$ cat src/rtl/pcie_tlp_pkg.sv
// TLP header encodings, field positions and decoder state/action types shared by
// the receive-side request path.
package pcie_tlp_pkg;

  localparam logic [1:0] FMT_3DW_ND = 2'b00;
  localparam logic [1:0] FMT_4DW_ND = 2'b01;
  localparam logic [1:0] FMT_3DW_D  = 2'b10;
  localparam logic [1:0] FMT_4DW_D  = 2'b11;
  localparam logic [4:0] TYPE_MEM   = 5'b00000;

  // DW0 field positions
  localparam int FMT_HI  = 30;
  localparam int FMT_LO  = 29;
  localparam int TYPE_HI = 28;
  localparam int TYPE_LO = 24;
  localparam int TC_HI   = 22;
  localparam int TC_LO   = 20;
  localparam int EP_BIT  = 14;
  localparam int ATTR_HI = 13;
  localparam int ATTR_LO = 12;
  localparam int LEN_HI  = 9;
  localparam int LEN_LO  = 0;

  // DW1 field positions, relative to DW1 bit 0
  localparam int REQ_ID_HI = 31;
  localparam int REQ_ID_LO = 16;
  localparam int TAG_HI    = 15;
  localparam int TAG_LO    = 8;
  localparam int LBE_HI    = 7;
  localparam int LBE_LO    = 4;
  localparam int FBE_HI    = 3;
  localparam int FBE_LO    = 0;

  localparam int TUSER_ERR_FWD = 1;
  localparam int TUSER_BAR_HI  = 8;
  localparam int TUSER_BAR_LO  = 2;

  typedef logic [2:0] state_t;
  localparam state_t ST_HDR0   = 3'd0;
  localparam state_t ST_HDR1   = 3'd1;
  localparam state_t ST_PAY    = 3'd2;
  localparam state_t ST_TAIL   = 3'd3;
  localparam state_t ST_RD_OUT = 3'd4;

  typedef enum logic [1:0] {
    ACT_DROP = 2'd0,
    ACT_WR   = 2'd1,
    ACT_RD   = 2'd2
  } action_t;

  typedef struct packed {
    logic [1:0]  fmt;
    logic [4:0]  typ;
    logic [2:0]  tc;
    logic        ep;
    logic [1:0]  attr;
    logic [9:0]  len;
    logic [15:0] req_id;
    logic [7:0]  tag;
    logic [3:0]  last_be;
    logic [3:0]  first_be;
  } tlp_hdr_t;

  // A header length of zero encodes the maximum of 1024 DWORDs.
  function automatic logic [10:0] len_to_dw(input logic [9:0] len);
    return (len == 10'd0) ? 11'd1024 : {1'b0, len};
  endfunction

endpackage

$ cat src/rtl/pcie_rx_req_decoder.sv
// Decodes MRd/MWr request TLPs from the 64-bit endpoint RX stream into a
// single-DWORD register write strobe and a read request handshake.
module pcie_rx_req_decoder
  import pcie_tlp_pkg::*;
#(
  parameter int DROP_CNT_W = 16
) (
  input  logic                  user_clk,
  input  logic                  user_reset,
  input  logic [63:0]           m_axis_rx_tdata,
  input  logic [7:0]            m_axis_rx_tkeep,
  input  logic                  m_axis_rx_tlast,
  input  logic                  m_axis_rx_tvalid,
  output logic                  m_axis_rx_tready,
  input  logic [21:0]           m_axis_rx_tuser,
  output logic                  wr_en,
  output logic [63:0]           wr_addr,
  output logic [31:0]           wr_data,
  output logic [3:0]            wr_be,
  output logic [6:0]            wr_bar,
  output logic                  rd_valid,
  input  logic                  rd_ready,
  output logic [63:0]           rd_addr,
  output logic [10:0]           rd_len,
  output logic [15:0]           rd_req_id,
  output logic [7:0]            rd_tag,
  output logic [2:0]            rd_tc,
  output logic [1:0]            rd_attr,
  output logic [3:0]            rd_first_be,
  output logic [3:0]            rd_last_be,
  output logic [6:0]            rd_bar,
  output logic [DROP_CNT_W-1:0] drop_count
);

  state_t      state_q, state_d;
  tlp_hdr_t    hdr_q, hdr_in;
  logic [6:0]  bar_q;
  logic        err_q;
  logic [63:0] addr_q;
  logic [31:0] data_q;
  action_t     act_q;
  logic        tready_q;

  logic        beat, err_now, is_mwr, is_mrd, is_4dw;
  logic        finish, runt, drop_inc;
  logic [63:0] hdr1_addr, cur_addr;
  logic [31:0] cur_data;
  action_t     hdr1_act, cur_act, fin_act;

  logic unused_inputs;
  assign unused_inputs = ^{m_axis_rx_tkeep, m_axis_rx_tuser[21:9], m_axis_rx_tuser[0]};

  assign m_axis_rx_tready = tready_q;
  assign beat    = m_axis_rx_tvalid & tready_q;
  assign err_now = err_q | m_axis_rx_tuser[TUSER_ERR_FWD];

  assign hdr_in.fmt      = m_axis_rx_tdata[FMT_HI:FMT_LO];
  assign hdr_in.typ      = m_axis_rx_tdata[TYPE_HI:TYPE_LO];
  assign hdr_in.tc       = m_axis_rx_tdata[TC_HI:TC_LO];
  assign hdr_in.ep       = m_axis_rx_tdata[EP_BIT];
  assign hdr_in.attr     = m_axis_rx_tdata[ATTR_HI:ATTR_LO];
  assign hdr_in.len      = m_axis_rx_tdata[LEN_HI:LEN_LO];
  assign hdr_in.req_id   = m_axis_rx_tdata[32+REQ_ID_HI:32+REQ_ID_LO];
  assign hdr_in.tag      = m_axis_rx_tdata[32+TAG_HI:32+TAG_LO];
  assign hdr_in.last_be  = m_axis_rx_tdata[32+LBE_HI:32+LBE_LO];
  assign hdr_in.first_be = m_axis_rx_tdata[32+FBE_HI:32+FBE_LO];

  assign is_mwr = (hdr_q.typ == TYPE_MEM) &&  hdr_q.fmt[1];
  assign is_mrd = (hdr_q.typ == TYPE_MEM) && !hdr_q.fmt[1];
  assign is_4dw = hdr_q.fmt[0];

  // In a 4DW header DW2 carries the upper address half and DW3 the lower.
  assign hdr1_addr = is_4dw ? {m_axis_rx_tdata[31:0], m_axis_rx_tdata[63:34], 2'b00}
                            : {32'h0, m_axis_rx_tdata[31:2], 2'b00};

  assign hdr1_act = (is_mwr && hdr_q.len == 10'd1 && !hdr_q.ep) ? ACT_WR :
                    (is_mrd && !hdr_q.ep)                        ? ACT_RD : ACT_DROP;

  // NOTE: every variable gets a default first so no path leaves it unassigned and infers a latch.
  always_comb begin
    state_d  = state_q;
    cur_addr = addr_q;
    cur_data = data_q;
    cur_act  = act_q;
    finish   = 1'b0;
    runt     = 1'b0;
    case (state_q)
      ST_HDR0: if (beat) begin
        if (m_axis_rx_tlast) runt    = 1'b1;
        else                 state_d = ST_HDR1;
      end
      ST_HDR1: if (beat) begin
        cur_addr = hdr1_addr;
        cur_data = m_axis_rx_tdata[63:32];
        // A 4DW write ending on its header beat carries no payload.
        cur_act  = (is_mwr && is_4dw) ? ACT_DROP : hdr1_act;
        if (m_axis_rx_tlast)       finish  = 1'b1;
        else if (is_mwr && is_4dw) state_d = ST_PAY;
        else                       state_d = ST_TAIL;
      end
      ST_PAY: if (beat) begin
        cur_data = m_axis_rx_tdata[31:0];
        if (m_axis_rx_tlast) finish  = 1'b1;
        else                 state_d = ST_TAIL;
      end
      ST_TAIL:   if (beat && m_axis_rx_tlast) finish = 1'b1;
      ST_RD_OUT: if (rd_ready) state_d = ST_HDR0;
      default:   state_d = ST_HDR0;
    endcase
    fin_act = err_now ? ACT_DROP : cur_act;
    if (finish) state_d = (fin_act == ACT_RD) ? ST_RD_OUT : ST_HDR0;
  end

  assign drop_inc = runt | (finish && fin_act == ACT_DROP);

  // NOTE: sequential state uses non-blocking assignments so every flop samples pre-edge values.
  always_ff @(posedge user_clk or posedge user_reset) begin
    if (user_reset) begin
      state_q    <= ST_HDR0;
      tready_q   <= 1'b0;
      wr_en      <= 1'b0;
      rd_valid   <= 1'b0;
      drop_count <= '0;
    end else begin
      state_q  <= state_d;
      tready_q <= (state_d != ST_RD_OUT);
      wr_en    <= finish && (fin_act == ACT_WR);
      if (finish && fin_act == ACT_RD)        rd_valid <= 1'b1;
      else if (state_q == ST_RD_OUT && rd_ready) rd_valid <= 1'b0;
      if (drop_inc && drop_count != {DROP_CNT_W{1'b1}})
        drop_count <= drop_count + 1'b1;
    end
  end

  always_ff @(posedge user_clk or posedge user_reset) begin
    if (user_reset) begin
      hdr_q       <= '0;
      bar_q       <= '0;
      err_q       <= 1'b0;
      addr_q      <= '0;
      data_q      <= '0;
      act_q       <= ACT_DROP;
      wr_addr     <= '0;
      wr_data     <= '0;
      wr_be       <= '0;
      wr_bar      <= '0;
      rd_addr     <= '0;
      rd_len      <= '0;
      rd_req_id   <= '0;
      rd_tag      <= '0;
      rd_tc       <= '0;
      rd_attr     <= '0;
      rd_first_be <= '0;
      rd_last_be  <= '0;
      rd_bar      <= '0;
    end else begin
      if (beat) begin
        if (state_q == ST_HDR0) begin
          hdr_q <= hdr_in;
          bar_q <= m_axis_rx_tuser[TUSER_BAR_HI:TUSER_BAR_LO];
          err_q <= m_axis_rx_tuser[TUSER_ERR_FWD];
        end else begin
          err_q <= err_now;
        end
        if (state_q == ST_HDR1) begin
          addr_q <= hdr1_addr;
          data_q <= m_axis_rx_tdata[63:32];
          act_q  <= hdr1_act;
        end
        if (state_q == ST_PAY) data_q <= m_axis_rx_tdata[31:0];
      end
      if (finish && fin_act == ACT_WR) begin
        wr_addr <= cur_addr;
        wr_data <= cur_data;
        wr_be   <= hdr_q.first_be;
        wr_bar  <= bar_q;
      end
      if (finish && fin_act == ACT_RD) begin
        rd_addr     <= cur_addr;
        rd_len      <= len_to_dw(hdr_q.len);
        rd_req_id   <= hdr_q.req_id;
        rd_tag      <= hdr_q.tag;
        rd_tc       <= hdr_q.tc;
        rd_attr     <= hdr_q.attr;
        rd_first_be <= hdr_q.first_be;
        rd_last_be  <= hdr_q.last_be;
        rd_bar      <= bar_q;
      end
    end
  end

endmodule

$ cat config.mk
export PLATFORM = asap7
export DESIGN_NAME = pcie_rx_req_decoder
export DESIGN_NICKNAME = d
export VERILOG_FILES = /design/src/rtl/pcie_tlp_pkg.sv /design/src/rtl/pcie_rx_req_decoder.sv
export SDC_FILE = /design/constraint.sdc
export NUM_CORES = 1
export LEC_CHECK = 0
export ABC_CLOCK_PERIOD_IN_PS = 1093
export CAP_MARGIN = 20
export CORE_MARGIN = 2.5
export CORE_UTILIZATION = 60
export CORNER = BC
export CTS_CLUSTER_SIZE = 28
export DETAILED_ROUTE_END_ITERATION = 7
export DONT_BUFFER_PORTS = 1
export PLACE_DENSITY = 0.81
export SKIP_LAST_GASP = 1
export SYNTH_ARGS = -nofsm -noshare
export SYNTH_HDL_FRONTEND = slang
export SYNTH_SLANG_ARGS = --single-unit
$ cat constraint.sdc
# times in ps, capacitances in fF
create_clock -name user_clk -period 1093 [get_ports user_clk]
set_input_delay 109.3 -clock user_clk [delete_from_list [all_inputs] [get_ports user_clk]]
set_output_delay 109.3 -clock user_clk [all_outputs]
set_load 2 [all_outputs]
# --- After elaboration in Yosys (flattened, before gate mapping) ---
# Index checks and enable logic that the tools add are counted.
op_classes:
  addsub: 1
  n_eq_ne: 9
  n_mux: 34
  n_bitwise: 3
  reduce_logical: 24
op_table:
  columns: ["operator", "n"]
  rows:
  - ["64-bit 2-to-1 mux", 3]
  - ["32-bit 2-to-1 mux", 4]
  - ["32-bit case mux with 2 select lines", 1]
  - ["3-bit 2-to-1 mux", 9]
  - ["16-bit by 1-bit adder with 16-bit output, second input constant", 1]
  - ["16-bit != test, second input constant", 1]
  - ["3-bit case mux with 5 select lines", 1]
  - ["1-bit logical AND", 12]
  - ["2-bit 2-to-1 mux", 6]
  - ["11-bit 2-to-1 mux", 1]
  - ["10-bit by 1-bit equality test with 1-bit output, second input constant", 1]
  - ["10-bit zero test", 1]
  - ["1-bit 2-to-1 mux", 8]
  - ["3-bit by 2-bit equality test with 1-bit output, second input constant", 2]
  - ["2-bit AND reduction", 3]
  - ["5-bit zero test", 1]
  - ["2-bit nonzero test", 2]
  - ["3-bit by 1-bit equality test with 1-bit output, second input constant", 1]
  - ["3-bit equality test, second input constant", 1]
  - ["3-bit zero test", 1]
  - ["3-bit != test, second input constant", 1]
  - ["2-bit by 1-bit equality test with 1-bit output, second input constant", 1]
  - ["2-bit equality test, second input constant", 1]
  - ["1-bit zero test", 2]
  - ["other kinds (5)", 6]
totals:
  register_bits: 409
  inputBits: 99
  output_inout_bits: 245
  wordCells: 104

# --- Depth between registers and ports, before layout ---
# Gate-level depths: netlist of the first run.
logic_depth:
  ltp_word: 13
  depth_mapped: 11
  depth_no_buf: 8

# --- Worst setup path after synthesis of the first run ---
# No wires, ideal clock.
synth_path:
  kind: "in2reg"
  from: "in m_axis_rx_tvalid"
  to: "reg rd_addr[32]"
  setup_ps: 14.7
  t_arrival_ps: 288.9
  required_time_ps: 1078.3
  setup_slack_ps: 789.4
  path_stages: 11
  n_path_buf: 4
  path_cell_list: "INVx1 > OR5x1 > BUFx3 > AND3x2 > OR2x2 > AND3x1 > BUFx6f > BUFx12f > BUFx12f > NAND2x1 > OA21x2"
synth_between:
  elab_chain_len: 6
  word_cells_on_any_way: 12
  classes_between: "eq/ne: 1; mux: 8; bitwise: 1; reduce/logical: 2"
synth_rtl:
  columns: ["element", "line_no", "text"]
  rows:
  - ["from (decl)", "pcie_rx_req_decoder.sv:13", "input logic m_axis_rx_tvalid,"]
  - ["1-bit bitwise AND (*)", "pcie_rx_req_decoder.sv:54", "assign beat = m_axis_rx_tvalid & tready_q;"]
  - ["2-bit 2-to-1 mux", "pcie_rx_req_decoder.sv:92", "ST_HDR1: if (beat) begin"]
  - ["2-bit 2-to-1 mux", "pcie_rx_req_decoder.sv:87", "case (state_q)"]
  - ["2-bit 2-to-1 mux", "pcie_rx_req_decoder.sv:110", "fin_act = err_now ? ACT_DROP : cur_act;"]
  - ["2-bit equality test", "pcie_rx_req_decoder.sv:178", "if (finish && fin_act == ACT_RD) begin"]
  - ["1-bit logical AND", "pcie_rx_req_decoder.sv:178", null]
  - ["to (signal assigned)", "pcie_rx_req_decoder.sv:179", "rd_addr <= cur_addr;"]
  - ["to (decl)", "pcie_rx_req_decoder.sv:23", "output logic [63:0] rd_addr,"]
# Mark *: on every way between the ends. The rest lies on a longest branch, timed or not.
# A chain may end at the register's enable or synchronous reset.

# --- Worst setup path after layout of the first run ---
layout_path:
  from: "reg state_q[2]"
  to: "reg wr_addr[20]"
layout_between:
  elab_chain_len: 5
  word_cells_on_any_way: 10
  classes_between: "eq/ne: 4; mux: 4; reduce/logical: 2"
layout_rtl:
  columns: ["element", "line_no", "text"]
  rows:
  - ["from (decl)", "pcie_rx_req_decoder.sv:35", "state_t state_q, state_d;"]
  - ["from (signal assigned)", "pcie_rx_req_decoder.sv:125", "state_q <= state_d;"]
  - ["3-bit by 1-bit equality test with 1-bit output", "pcie_rx_req_decoder.sv:87", null]
  - ["2-bit 2-to-1 mux", "pcie_rx_req_decoder.sv:87", null]
  - ["2-bit 2-to-1 mux", "pcie_rx_req_decoder.sv:110", null]
  - ["2-bit by 1-bit equality test with 1-bit output", "pcie_rx_req_decoder.sv:172", "if (finish && fin_act == ACT_WR) begin"]
  - ["1-bit logical AND", "pcie_rx_req_decoder.sv:172", null]
  - ["to (signal assigned)", "pcie_rx_req_decoder.sv:173", "wr_addr <= cur_addr;"]
  - ["to (decl)", "pcie_rx_req_decoder.sv:17", "output logic [63:0] wr_addr,"]
# Several ways; a longest one is shown, not always the timed one.

==> impl_summary.txt, run 1 <==
----------------------------------------------------
[Routing]
  DR vias ... 16840
  Starting DRC count in detailed routing ... 629
  Average wire length per cell after detail routing ... 2.729 um
  DRT antenna net count ... 0
  Vias per cell ... 7.449
  M3 Routed Length ... 2639 um
  M2 wire length ... 1934 um
  1st-pass router iterations ... 4
  Detailed Route WL ... 6170 um
  M4 routed wirelength ... 1147 um
  DRC violation count after routing ... 0

[STA]
  Setup repair after global routing missed its margin ... no
  Number of hold-slack violations in the final timing report ... 0
  Minimum clock period ... 571.4 ps
  TNS Setup ... 0 ps
  Peak clock frequency supported by timing ... 1750 MHz
  Setup-violating endpoint count in the final report ... 0
  Worst hold slack ... roughly 28 ps
  Part of the cycle the worst path needs ... 52.27%
  Worst-case clock skew ... 4.804 ps
  Slew at the pin closest to its max-slew limit ... 337.1 ps
  Final Max Slew Viols ... 40
  Max-slew headroom at the worst pin ... -5.357%

[Clocking]
  Root Buffer ... BUFx4_ASAP7_75t_R
  TritonCTS buffer count ... 44
  Clock-pin slew on the worst setup and hold paths ... 12 ps
  CTS tree ... built
  Post-CTS setup buffer count ... 0
  Post-CTS Hold Fix Bufs ... 0
  H-tree depth reported by CTS ... 2
  Clk sink count ... roughly 400
  Resized Gates After CTS ... 0
  Maximum count of clock buffers along a single path ... 3
  Skew-Pair Late Insertion Delay ... roughly 76 ps

[Hold path]
  Class of the most critical hold timing path ... in -> async

[Status]
  Status ... finished with violations
  Violations in the final reports ... slew limit

[Logic synthesis]
  Synthesized area per cell ... 0.1537 um^2
  Gate count of the mapped netlist ... 1723
  Ys Warns ... 1
  Area fraction of the dominant cell type after synthesis ... between 50 and 60%
  Flip-flop and latch count after synthesis ... 403
  Cells taking the most area after synthesis ... DFFASRHQNx1_ASAP7_75t_R, OA21x2_ASAP7_75t_R, NAND2x1_ASAP7_75t_R
  Distinct cells, synth ... 35
  Cell type with the largest total area after synthesis ... DFFASRHQNx1_ASAP7_75t_R
  Sequential share of the synthesized area ... between 50% and 60%
  Summed instance area of the synthesized netlist ... 264.8 um^2

[GRT]
  Maximum number of pins on one net before global-route repair ... about 130
  Global-route total usage across every layer ... a little over a tenth
  First-pass GRT wire length ... 8954 um
  Sum of overflow across all layers after global routing ... 0
  Vias in the first global route ... 14600

[Layout]
  Fraction of final layout cells with drive strength greater than 1 ... 22.26%
  Synth-to-layout area growth ... 9.100%
  Final net count ... 2179
  Antenna Diode Count ... 0
  Post-route cell area ... ~290 um^2

[Worst setup path]
  Type of the worst setup path ... reg -> reg
  Largest fanout on the critical path ... 72
  Crit path launch type ... register
  Critical Path RT ... 1152 ps
  Data arrival at the endpoint of the critical path ... 630 ps
  Critical path endpoint category ... register

[Pwr]
  Total power density per cell area ... 4908 mW/mm^2
  Highest ir drop seen on vdd ... 2153 uV
  Leakage dissipation ... 135.2 nW

[Floorplan]
  Overall die area ... 676.5 um^2
  Starting density of the core ... 60.80%
  Die boundary width ... 26.01 um
  Site row count ... 77
  Number of top-level pins ... between 300 and 400
  Height of the chip ... 26.01 um
  Core footprint ... 435.6 um^2

[Placed design]
  Count of buffers inserted at the top-level ports ... 0
  Gp weighted congestion ... 0.5781
  Detailed-placement wirelength estimate ... approximately 4500 um
  Post-DP Area ... 278.0 um^2

[Job]
  Number of max-cap violations ... 0

----------------------------------------------------
==> metal layers <==
metal,share of wire (%),GRT usage [%]
M3,43,18.67
M6,0.049,0
M7,0,0
M5,7.2,4.319
M4,19,6.570
M2,31,23.40
==> Yosys cell counts <==
library cell,instances
DFFASRHQNx1_ASAP7_75t_R,403
INVx1_ASAP7_75t_R,320
NAND2x1_ASAP7_75t_R,253
OA21x2_ASAP7_75t_R,231
AO21x1_ASAP7_75t_R,84
AND2x2_ASAP7_75t_R,74
BUFx2_ASAP7_75t_R,64
AOI21x1_ASAP7_75t_R,58
OA211x2_ASAP7_75t_R,41
NOR2x1_ASAP7_75t_R,28
BUFx3_ASAP7_75t_R,22
AO221x1_ASAP7_75t_R,21
OR3x1_ASAP7_75t_R,21
AND3x1_ASAP7_75t_R,16
AND4x1_ASAP7_75t_R,11
AO21x2_ASAP7_75t_R,11
XNOR2x2_ASAP7_75t_R,11
BUFx12f_ASAP7_75t_R,9
BUFx6f_ASAP7_75t_R,6
OR2x2_ASAP7_75t_R,6
AND5x1_ASAP7_75t_R,4
BUFx4f_ASAP7_75t_R,4
INVx2_ASAP7_75t_R,4
NAND3x1_ASAP7_75t_R,3
OR4x1_ASAP7_75t_R,3
OR5x1_ASAP7_75t_R,3
AO32x1_ASAP7_75t_R,2
OAI21x1_ASAP7_75t_R,2
XNOR2x1_ASAP7_75t_R,2
AND3x2_ASAP7_75t_R,1
AND5x2_ASAP7_75t_R,1
AO22x1_ASAP7_75t_R,1
NOR3x1_ASAP7_75t_R,1
TIEHIx1_ASAP7_75t_R,1
TIELOx1_ASAP7_75t_R,1
==> worst max-delay path: stages (launching register included) <==
cell	delay, ps
DFFASRHQNx1_ASAP7_75t_R	58
INVx1_ASAP7_75t_R	18
OR5x2_ASAP7_75t_R	89
BUFx3_ASAP7_75t_R	63
AND3x2_ASAP7_75t_R	33
OR3x1_ASAP7_75t_R	21
OR2x2_ASAP7_75t_R	39
INVx3_ASAP7_75t_R	61
BUFx3_ASAP7_75t_R	67
AND2x2_ASAP7_75t_R	27
AO21x1_ASAP7_75t_R	13
==> cell usage in the layout (no fill, tap or decap), types with 6 or more instances in the layout <==
cell type                synthesis  final
AND2x2_ASAP7_75t_R              74     74
OA21x2_ASAP7_75t_R             231    231
OA211x2_ASAP7_75t_R             41     41
NAND2x1_ASAP7_75t_R            253    252
AO21x2_ASAP7_75t_R              11     11
NOR2x1_ASAP7_75t_R              28     28
OR2x2_ASAP7_75t_R                6      6
DFFASRHQNx1_ASAP7_75t_R        403    403
AND4x1_ASAP7_75t_R              11     11
OR3x1_ASAP7_75t_R               21     21
AO21x1_ASAP7_75t_R              84     84
TIEHIx1_ASAP7_75t_R              1    403
AOI21x1_ASAP7_75t_R             58     58
AO221x1_ASAP7_75t_R             21     21
INVx1_ASAP7_75t_R              320    318
XNOR2x2_ASAP7_75t_R             11     11
AND3x1_ASAP7_75t_R              16     15
BUFx8_ASAP7_75t_R                0     44
BUFx2_ASAP7_75t_R               64     22
==> power by group <==
part / total (W) / internal (W) / switching [W] / leakage [nW]
logic: 0.000339 / 0.000137 / 0.000202 / 81.5
registers: 0.000664 / 0.000597 / 0.0000666 / 45.3
clock network: 0.000416 / 0.000230 / 0.000186 / 8.49
total: 0.00142 / 0.000963 / 0.000455 / 135
==> area by class of cell <==
cell class	count	area [um^2]
fillers	2218	146.6
multi-input cells	889	87.66
well taps	154	4.491
repair buffers	11	1.662
clock buffers	73	10.28
tie cells	407	17.80
inverters	324	14.29
flip-flops and latches	403	152.8
==> logic make-up (layout without fill, tap and decap cells) <==
group / Yosys count / count (layout) / synth area share [%]
compound gates: 451 / 451 / 17.84
buf+inv: 429 / 408 / 9.260
simple gates: 425 / 425 / 14.38
flops: 403 / 403 / 57.68
xor+xnor: 13 / 13 / 0.7982
other cells: 2 / 407 / 0.03303
==> sequential cells by signal, summed over array words and instances, names as in the netlist, 8 cells and up <==
name,count
wr_data,32
wr_addr,62
rd_len,11
hdr_q,55
rd_req_id,16
rd_addr,62
rd_tag,8
data_q,32
drop_count,16
addr_q,62
==> final timing paths <==
kind	to	startpoint	depth (start not counted)	slack [ps]
max in group asynchronous	addr_q[50]$_DFFE_PP0P_	user_reset	3	868
min in group user_clk	bar_q[5]$_DFFE_PP0P_	m_axis_rx_tuser[7]	1	36
hold / removal	rd_tag[1]$_DFFE_PP0P_	user_reset	1	28
hold reg to reg	data_q[9]$_DFFE_PP0P_	data_q[9]$_DFFE_PP0P_	1	37
setup reg to reg	wr_addr[20]$_DFFE_PP0P_	state_q[2]$_DFF_PP0_	10	522
setup / recovery	wr_addr[20]$_DFFE_PP0P_	state_q[2]$_DFF_PP0_	10	522
==> stage by stage <==
step | setup WS, ps | utilization, % | std cells | total power [W]
2_1_floorplan | 210.2 | - | 2128 | 0.0009788
3_3_place_gp | 496.0 | 63.83 | 2186 | 0.001004
3_5_place_dp | 493.1 | 63.83 | 2186 | 0.001011
4_1_cts | 536.1 | 66.19 | 2259 | 0.001420
5_1_grt | 506.4 | 66.33 | 2261 | 0.001460
6_report | 521.6 | 66.33 | 2261 | 0.001418
(Power assumes the default switching activity.)
==> run 2: changes to the inputs <==
Settings changed: ABC_CLOCK_PERIOD_IN_PS 1093 to 500, CORE_UTILIZATION 60 to 57.
Clock period 1093 ps to 500 ps, I/O delays scaled along.
==> run 2 against run 1 <==
Effect of this change:
- the run now ends clean
- sequential share of layout area is 2.0 points lower
- non-clock buffer count is 188 higher
- combinational power is 150% higher
- final cell count is 6.9% higher
- worst setup slack worse by 390 ps
- clock power is 98% higher
- flip-flop and latch count stayed put
- total power is 120% higher
- die area is 4.2% higher
- critical endpoint is now rd_bar[0]$_DFFE_PP0P_
==> impl_summary.txt, run 2 (synthesis gave the netlist of run 1 again) <==
----------------------------------------------------
[Layout]
  Most used cells in the layout excluding fill and tap cells ... DFFASRHQNx1_ASAP7_75t_R, TIEHIx1_ASAP7_75t_R, INVx1_ASAP7_75t_R (unchanged)
  Largest registers ranked by flip-flop count ... addr_q x62, rd_addr x62, wr_addr x62 (unchanged)
  Synth-to-layout area growth ... 13.45% (was 9.100%)
  Antenna Diode Count ... 0 (unchanged)
  Combined area of the multi-input logic cells ... 87.66 um^2 (unchanged)
  Fraction of final layout cells with drive strength greater than 1 ... 27.49% (was 22.26%)
  Area occupied by registers ... 152.8 um^2 (unchanged)
  Final net count ... 2344 (was 2179)
  Total of fill cells in the finished design ... 2225 (was 2218)

[Placed design]
  Post-placement worst setup slack ... 146.8 ps (was 493.1 ps)
  Detailed-placement wirelength estimate ... 4587 um (was 4516 um)
  Count of buffers inserted at the top-level ports ... 0 (unchanged)
  Gp weighted congestion ... 0.5758 (was 0.5781)

[Worst setup path]
  Reg2reg path depth ... 8 (was 10)
  Data arrival at the endpoint of the critical path ... 429 ps (was 630 ps)
  Crit path launch type ... register (unchanged)
  Critical path endpoint category ... register (unchanged)
  Critical Path RT ... 556 ps (was 1152 ps)
  Type of the worst setup path ... reg -> reg (unchanged)
  End of the worst register-to-register path ... rd_bar[0]$_DFFE_PP0P_ (was wr_addr[20]$_DFFE_PP0P_)
  Reg2reg setup slack ... 127 ps (was 522 ps)
  Largest fanout on the critical path ... 68 (was 72)
  FF-to-FF Start ... state_q[0]$_DFF_PP0_ (was state_q[2]$_DFF_PP0_)

[GRT]
  First-pass GRT wire length ... 9531 um (was 8954 um)
  Sum of overflow across all layers after global routing ... 0 (unchanged)
  Vias in the first global route ... 15600 (was 14600)
  Maximum number of pins on one net before global-route repair ... 116 (was 127)
  Global-route total usage across every layer ... 10.70% (was 10.59%)

[STA]
  Max-slew headroom at the worst pin ... 13.02% (was -5.357%)
  Peak clock frequency supported by timing ... 2681 MHz (was 1750 MHz)
  Final Max Slew Viols ... 0 (was 40)
  Number of hold-slack violations in the final timing report ... 0 (unchanged)
  Part of the cycle the worst path needs ... 74.59% (was 52.27%)
  Slew at the pin closest to its max-slew limit ... 278.3 ps (was 337.1 ps)
  Setup-violating endpoint count in the final report ... 0 (unchanged)
  Minimum clock period ... 372.9 ps (was 571.4 ps)
  TNS Setup ... 0 ps (unchanged)
  Worst-case clock skew ... 11.32 ps (was 4.804 ps)
  Setup repair after global routing missed its margin ... no (unchanged)
  Final critical-path setup slack ... 127.1 ps (was 521.6 ps)

[Clocking]
  Root Buffer ... BUFx8_ASAP7_75t_R (was BUFx4_ASAP7_75t_R)
  Skew-Pair Late Insertion Delay ... 74 ps (was 76 ps)
  H-tree depth reported by CTS ... 1 (was 2)
  Post-CTS Hold Fix Bufs ... 172 (was 0)
  CTS tree ... built (unchanged)
  Maximum count of clock buffers along a single path ... 3 (unchanged)
  Clk sink count ... 403 (unchanged)
  Resized Gates After CTS ... 0 (unchanged)
  Post-CTS setup buffer count ... 0 (unchanged)
  Clock-pin slew on the worst setup and hold paths ... 19 ps (was 12 ps)
  TritonCTS buffer count ... 21 (was 44)

[Hold path]
  Hold Startpoint ... m_axis_rx_tdata[33]
  Worst hold path endpoint ... hdr_q[1]$_DFFE_PP0P_
  Hold depth ... 3
  Class of the most critical hold timing path ... in -> reg (was in -> async)

[Floorplan]
  Site row count ... 79 (was 77)
  Overall die area ... 705.2 um^2 (was 676.5 um^2)
  Die boundary width ... 26.56 um (was 26.01 um)
  Height of the chip ... 26.56 um (was 26.01 um)
  Number of top-level pins ... 344 (unchanged)
  Core footprint ... 458.4 um^2 (was 435.6 um^2)
  Starting density of the core ... 57.77% (was 60.80%)

[Pwr]
  Leakage dissipation ... 143.2 nW (was 135.2 nW)
  Highest ir drop seen on vdd ... 6379 uV (was 2153 uV)
  Total power density per cell area ... 10360 mW/mm^2 (was 4908 mW/mm^2)

[Routing]
  Average wire length per cell after detail routing ... 2.695 um (was 2.729 um)
  1st-pass router iterations ... 4 (unchanged)
  DR vias ... 17910 (was 16840)
  Detailed Route WL ... 6514 um (was 6170 um)
  DRT antenna net count ... 0 (unchanged)
  DRC violation count after routing ... 0 (unchanged)
  Starting DRC count in detailed routing ... 625 (was 629)
  Vias per cell ... 7.411 (was 7.449)

[Status]
  Status ... finished clean (was finished with violations)

[Job]
  Number of max-cap violations ... 0 (unchanged)

----------------------------------------------------
## run 2: per-layer routing
layer | wire length (um) | share of wire, % | track usage, %
M2 | 2050 | 31 | 24.50
M3 | 2921 | 45 | 19.96
M4 | 1189 | 18 | 5.491
M5 | 351 | 5.4 | 3.113
M6 | 0 | 0 | 0
M7 | 0 | 0 | 0
## run 2: cell type report
| class | instances | share of cell area (%) |
|---|---|---|
| clock inverters | 12 | 0.4416 |
| clock buffers | 25 | 2.227 |
| multi-input cells | 889 | 29.17 |
| tie cells | 407 | 5.925 |
| well taps | 158 | 1.533 |
| inverters | 324 | 4.770 |
| flip-flops and latches | 403 | 50.84 |
| repair buffers | 199 | 5.090 |
## run 2: worst max-delay path, stage by stage (launching register included)
cell and delay, ps:
DFFASRHQNx1_ASAP7_75t_R 62, INVx2_ASAP7_75t_R 13, AND5x2_ASAP7_75t_R 39, OR2x2_ASAP7_75t_R 27
AO21x1_ASAP7_75t_R 25, AND3x4_ASAP7_75t_R 48, BUFx6f_ASAP7_75t_R 41, NAND2x1_ASAP7_75t_R 26
OA21x2_ASAP7_75t_R 20
## run 2: worst max-delay path by stage
stage	to	startpoint	depth (start not counted)	slack, ps
2_1_floorplan	act_q[0]$_DFFE_PP0P_	user_reset	1	66
3_3_place_gp	wr_data[4]$_DFFE_PP0P_	m_axis_rx_tready$_DFF_PP0_	7	159
3_5_place_dp	rd_addr[8]$_DFFE_PP0P_	state_q[0]$_DFF_PP0_	8	147
4_1_cts	rd_addr[8]$_DFFE_PP0P_	state_q[0]$_DFF_PP0_	8	149
5_1_grt	rd_bar[0]$_DFFE_PP0P_	state_q[0]$_DFF_PP0_	8	117
6_report	rd_bar[0]$_DFFE_PP0P_	state_q[0]$_DFF_PP0_	8	127
## run 2: stage by stage
stage	instances	util, %	total power [W]	area [um^2]	hold WS, ps
after floorplan	2128	-	0.002123	282.6	36.04
after global placement	2199	60.92	0.002197	279.3	36.92
after detailed placement	2199	60.92	0.002212	279.3	37.31
after CTS	2408	65.40	0.003109	299.8	0.08069
after global routing	2417	65.55	0.003199	300.5	0.3028
final	2417	65.55	0.003112	300.5	1.828
## run 2: report_power, final
group | switching (W) | internal, W
clock | 0.000434 | 0.000391
sequential | 0.000147 | 0.00130
combinational | 0.000481 | 0.000358
total | 0.00106 | 0.00205
==> run 3: changes to the inputs <==
Settings changed: ABC_AREA set to 1, ABC_CLOCK_PERIOD_IN_PS 500 to 340.
Clock period 500 ps to 340 ps, I/O delays scaled along.
==> run 3 against run 2 <==
Effect of this change:
- the flow now finishes with violations (setup timing)
- critical path depth rose by 2
- design area rose by 5.0%
- worst hold slack got worse by 0.15 ps
- total power rose by 140%
- combinational power rose to 3.4 times the previous value
- non-clock buffer count rose by 125
- flip-flop and latch count did not move
- utilization rose by 2.6 points
- worst setup slack got worse by 150 ps
- critical path type unchanged
==> impl_summary.txt, run 3 <==
----------------------------------------------------
[Worst setup path]
  Sequence of cells on the critical path ... NAND3x2 -> NOR2x2 -> NOR2x2 -> INVx2 -> NAND2x2 -> AND3x4 -> NAND2x2 -> BUFx6f -> NAND2x1 -> OAI21x1 (was INVx2 -> AND5x2 -> OR2x2 -> AO21x1 -> AND3x4 -> BUFx6f -> NAND2x1 -> OA21x2)
  Cell at the slowest stage of the critical path ... DFFASRHQNx1_ASAP7_75t_R (unchanged)
  Type of the worst setup path ... reg -> reg (unchanged)
  FF-to-FF Start ... state_q[1]$_DFF_PP0_ (was state_q[0]$_DFF_PP0_)
  Crit path launch type ... register (unchanged)
  Family with the most delay on the worst path ... simple AND/OR/NAND/NOR gates (unchanged)
  Largest fanout on the critical path ... 68 (unchanged)
  End of the worst register-to-register path ... rd_req_id[12]$_DFFE_PP0P_ (was rd_bar[0]$_DFFE_PP0P_)
  Data arrival at the endpoint of the critical path ... 418 ps (was 429 ps)
  Sum of buffers and inverters on the critical path ... 2 (unchanged)
  Reg2reg path depth ... 10 (was 8)
  Reg2reg setup slack ... -20 ps (was 127 ps)
  Maximum cell stage delay along the critical path ... 61 ps (was 62 ps)
  Critical Path RT ... 398 ps (was 556 ps)
  Critical path endpoint category ... register (unchanged)

[STA]
  Setup repair after global routing missed its margin ... yes (was no)
  Worst-case clock skew ... 7.773 ps (was 11.32 ps)
  Final Max Slew Viols ... 0 (unchanged)
  Number of hold-slack violations in the final timing report ... 0 (unchanged)
  Slew at the pin closest to its max-slew limit ... 258.9 ps (was 278.3 ps)
  Setup-violating endpoint count in the final report ... 16 (was 0)
  Max-slew headroom at the worst pin ... 19.11% (was 13.02%)
  Minimum clock period ... 360.4 ps (was 372.9 ps)
  Part of the cycle the worst path needs ... 106.0% (was 74.59%)
  Final critical-path setup slack ... -20.39 ps (was 127.1 ps)
  Peak clock frequency supported by timing ... 2775 MHz (was 2681 MHz)

[Layout]
  Most used cells in the layout excluding fill and tap cells ... DFFASRHQNx1_ASAP7_75t_R, TIEHIx1_ASAP7_75t_R, INVx1_ASAP7_75t_R (unchanged)
  Total of fill cells in the finished design ... 2211 (was 2225)
  Final net count ... 2521 (was 2344)
  Post-layout util ... 68.13% (was 65.55%)
  Synth-to-layout area growth ... 16.82% (was 13.45%)
  Largest registers ranked by flip-flop count ... addr_q x62, rd_addr x62, wr_addr x62 (unchanged)
  Antenna Diode Count ... 0 (unchanged)
  Fraction of final layout cells with drive strength greater than 1 ... 17.99% (was 27.49%)

[Clocking]
  TritonCTS buffer count ... 21 (unchanged)
  Skew-Pair Late Insertion Delay ... 71 ps (was 74 ps)
  Clock-pin slew on the worst setup and hold paths ... 14 ps (was 19 ps)
  Root Buffer ... BUFx8_ASAP7_75t_R (unchanged)
  CTS tree ... built (unchanged)
  H-tree depth reported by CTS ... 1 (unchanged)
  Post-CTS setup buffer count ... 0 (unchanged)
  Maximum count of clock buffers along a single path ... 3 (unchanged)
  Clk sink count ... 403 (unchanged)

[Placed design]
  Detailed-placement wirelength estimate ... 4915 um (was 4587 um)
  Gp weighted congestion ... 0.5941 (was 0.5758)
  Count of buffers inserted at the top-level ports ... 0 (unchanged)

[Logic synthesis]
  Sequential share of the synthesized area ... 56.58% (was 57.68%)
  Cell type with the largest total area after synthesis ... DFFASRHQNx1_ASAP7_75t_R (unchanged)
  Synthesized area per cell ... 0.1500 um^2 (was 0.1537 um^2)
  Leading cell types by count after synthesis ... DFFASRHQNx1_ASAP7_75t_R, INVx1_ASAP7_75t_R, AO21x1_ASAP7_75t_R (was DFFASRHQNx1_ASAP7_75t_R, INVx1_ASAP7_75t_R, NAND2x1_ASAP7_75t_R)
  Leading register cell type out of synthesis ... DFFASRHQNx1_ASAP7_75t_R (unchanged)
  Distinct cells, synth ... 32 (was 35)
  Cells taking the most area after synthesis ... DFFASRHQNx1_ASAP7_75t_R, AO21x1_ASAP7_75t_R, NOR2x1_ASAP7_75t_R (was DFFASRHQNx1_ASAP7_75t_R, OA21x2_ASAP7_75t_R, NAND2x1_ASAP7_75t_R)
  Gate count of the mapped netlist ... 1800 (was 1723)
  Flip-flop and latch count after synthesis ... 403 (unchanged)
  Area fraction of the dominant cell type after synthesis ... 56.58% (was 57.68%)
  Share of async-settable or async-resettable flops after synthesis ... 100.0% (unchanged)
  Summed instance area of the synthesized netlist ... 270.0 um^2 (was 264.8 um^2)
  Ys Warns ... 1 (unchanged)
  Cell with the most instances after synthesis ... DFFASRHQNx1_ASAP7_75t_R (unchanged)

[Routing]
  Average wire length per cell after detail routing ... 2.694 um (was 2.695 um)
  1st-pass router iterations ... 4 (unchanged)
  Detailed Route WL ... 6986 um (was 6514 um)
  Vias per cell ... 7.206 (was 7.411)
  DRT antenna net count ... 0 (unchanged)
  DRC violation count after routing ... 0 (unchanged)
  Starting DRC count in detailed routing ... 630 (was 625)
  DR vias ... 18680 (was 17910)

[Pwr]
  Overall power ... 0.007448 W (was 0.003112 W)
  Net switching component of the power ... 0.002806 W (was 0.001062 W)
  Fraction of power consumed by sequential logic ... 44.7% (was 46.5%)
  Highest ir drop seen on vdd ... 12550 uV (was 6379 uV)
  Clk pwr share ... 16.9% (was 26.5%)
  Combinational cell fraction of total power ... 38.4% (was 27.0%)
  P_int ... 0.004642 W (was 0.002050 W)
  Switching part of the total ... 37.67% (was 34.12%)
  Total power density per cell area ... 23610 mW/mm^2 (was 10360 mW/mm^2)
  Leakage dissipation ... 145.2 nW (was 143.2 nW)

[Floorplan]
  Height of the chip ... 26.77 um (was 26.56 um)
  Site row count ... 79 (unchanged)
  Die boundary width ... 26.77 um (was 26.56 um)
  Starting density of the core ... 58.32% (was 57.77%)
  Number of top-level pins ... 344 (unchanged)
  Core footprint ... 463.0 um^2 (was 458.4 um^2)
  Overall die area ... 716.4 um^2 (was 705.2 um^2)

[Hold path]
  Class of the most critical hold timing path ... in -> reg (unchanged)
  Hold depth ... 3 (unchanged)
  Worst hold path endpoint ... hdr_q[42]$_DFFE_PP0P_ (was hdr_q[1]$_DFFE_PP0P_)
  Hold Startpoint ... m_axis_rx_tdata[12] (was m_axis_rx_tdata[33])

[GRT]
  Maximum number of pins on one net before global-route repair ... 102 (was 116)
  First-pass GRT wire length ... 10270 um (was 9531 um)
  Vias in the first global route ... 16730 (was 15600)
  Global-route total usage across every layer ... 11.46% (was 10.70%)
  Sum of overflow across all layers after global routing ... 0 (unchanged)

[Status]
  Violations in the final reports ... setup timing
  Status ... finished with violations (was finished clean)

[Job]
  Number of max-cap violations ... 0 (unchanged)

----------------------------------------------------
==> run 3: worst max-delay path by stage <==
stage / from / endpoint / cells past startpoint
final: state_q[1]$_DFF_PP0_ / rd_req_id[12]$_DFFE_PP0P_ / 10
after floorplan: user_reset / act_q[0]$_DFFE_PP0P_ / 1
after detailed placement: state_q[1]$_DFF_PP0_ / rd_req_id[12]$_DFFE_PP0P_ / 10
after global routing: state_q[1]$_DFF_PP0_ / rd_req_id[12]$_DFFE_PP0P_ / 10
after global placement: state_q[1]$_DFF_PP0_ / rd_addr[63]$_DFFE_PP0P_ / 7
after CTS: state_q[1]$_DFF_PP0_ / rd_addr[47]$_DFFE_PP0P_ / 8
==> run 3: timing repair <==
| action | 4_1_cts | 5_1_grt |
|---|---|---|
| hold endpoints to repair | 445 | 3 |
| setup endpoints to repair | 0 | 2 |
| hold buffers | 281 | 3 |
| resized for setup | 0 | 0 |
==> run 3: layout make-up <==
type                            count  area, um^2  share of cell area, %
Clock buffer                       29       7.567                  2.399
Clock inverter                      7      0.6707                 0.2126
Inverter                          335       14.87                  4.714
Multi-Input combinational cell    930       91.97                  29.16
Sequential cell                   403       152.8                  48.43
Tap cell                          158       4.607                  1.461
Tie cell                          407       17.80                  5.643
Timing Repair Buffer              324       25.19                  7.987
==> run 3: routing by layer <==
| layer | GRT usage [%] | vias up | wire [um] | part of all wire (%) |
|---|---|---|---|---|
| M1 | - | 6397 | - | - |
| M4 | 4.984 | 243 | 1252 | 18 |
| M2 | 25.41 | 10310 | 2069 | 30 |
| M6 | 0 | 2 | 0 | 0 |
| M3 | 23.01 | 1726 | 3332 | 48 |
| M5 | 2.960 | 2 | 327 | 4.7 |
| M7 | 0 | - | 4 | 0.057 |
==> run 3: kinds of logic (layout without fill, tap and decap cells) <==
logic type                count (synthesis)  in the layout  synth area share [%]
xor gates and xnor gates                 10             10                0.5940
buffers and inverters                   465            695                 9.352
DFF                                     403            403                 56.58
other                                     2            407               0.03240
AOI/OAI and AO/OA                       466            466                 17.97
and+or+nand+nor                         454            454                 15.48
==> run 3: stage by stage <==
step	setup WS [ps]	setup TNS (ps)	hold slack, ps	area, um^2	cells
2_1_floorplan	53.73	0	36.92	287.8	2205
3_3_place_gp	45.88	0	37.12	286.5	2273
3_5_place_dp	42.46	0	37.41	286.5	2273
4_1_cts	36.82	0	0.03123	315.2	2590
5_1_grt	-3.176	-5.741	0.03316	315.5	2593
6_report	-20.39	-137.8	1.674	315.5	2593
==> run 3: power groups by stage <==
stage	Clock (W)	Combinational, W	Sequential, W
4_1_cts	0.00126	0.00285	0.00332
6_report	0.00126	0.00286	0.00333
3_3_place_gp	0	0.00250	0.00335
5_1_grt	0.00131	0.00300	0.00336
3_5_place_dp	0	0.00253	0.00336
2_1_floorplan	0	0.00232	0.00332
==> run 3: worst register-to-register path, stage delays in order (launching register included) <==
cell                     delay (ps)
DFFASRHQNx1_ASAP7_75t_R          61
NAND3x2_ASAP7_75t_R              34
NOR2x2_ASAP7_75t_R               24
NOR2x2_ASAP7_75t_R               14
INVx2_ASAP7_75t_R                 8
NAND2x2_ASAP7_75t_R              12
AND3x4_ASAP7_75t_R               22
NAND2x2_ASAP7_75t_R              12
BUFx6f_ASAP7_75t_R               25
NAND2x1_ASAP7_75t_R             124
OAI21x1_ASAP7_75t_R              14
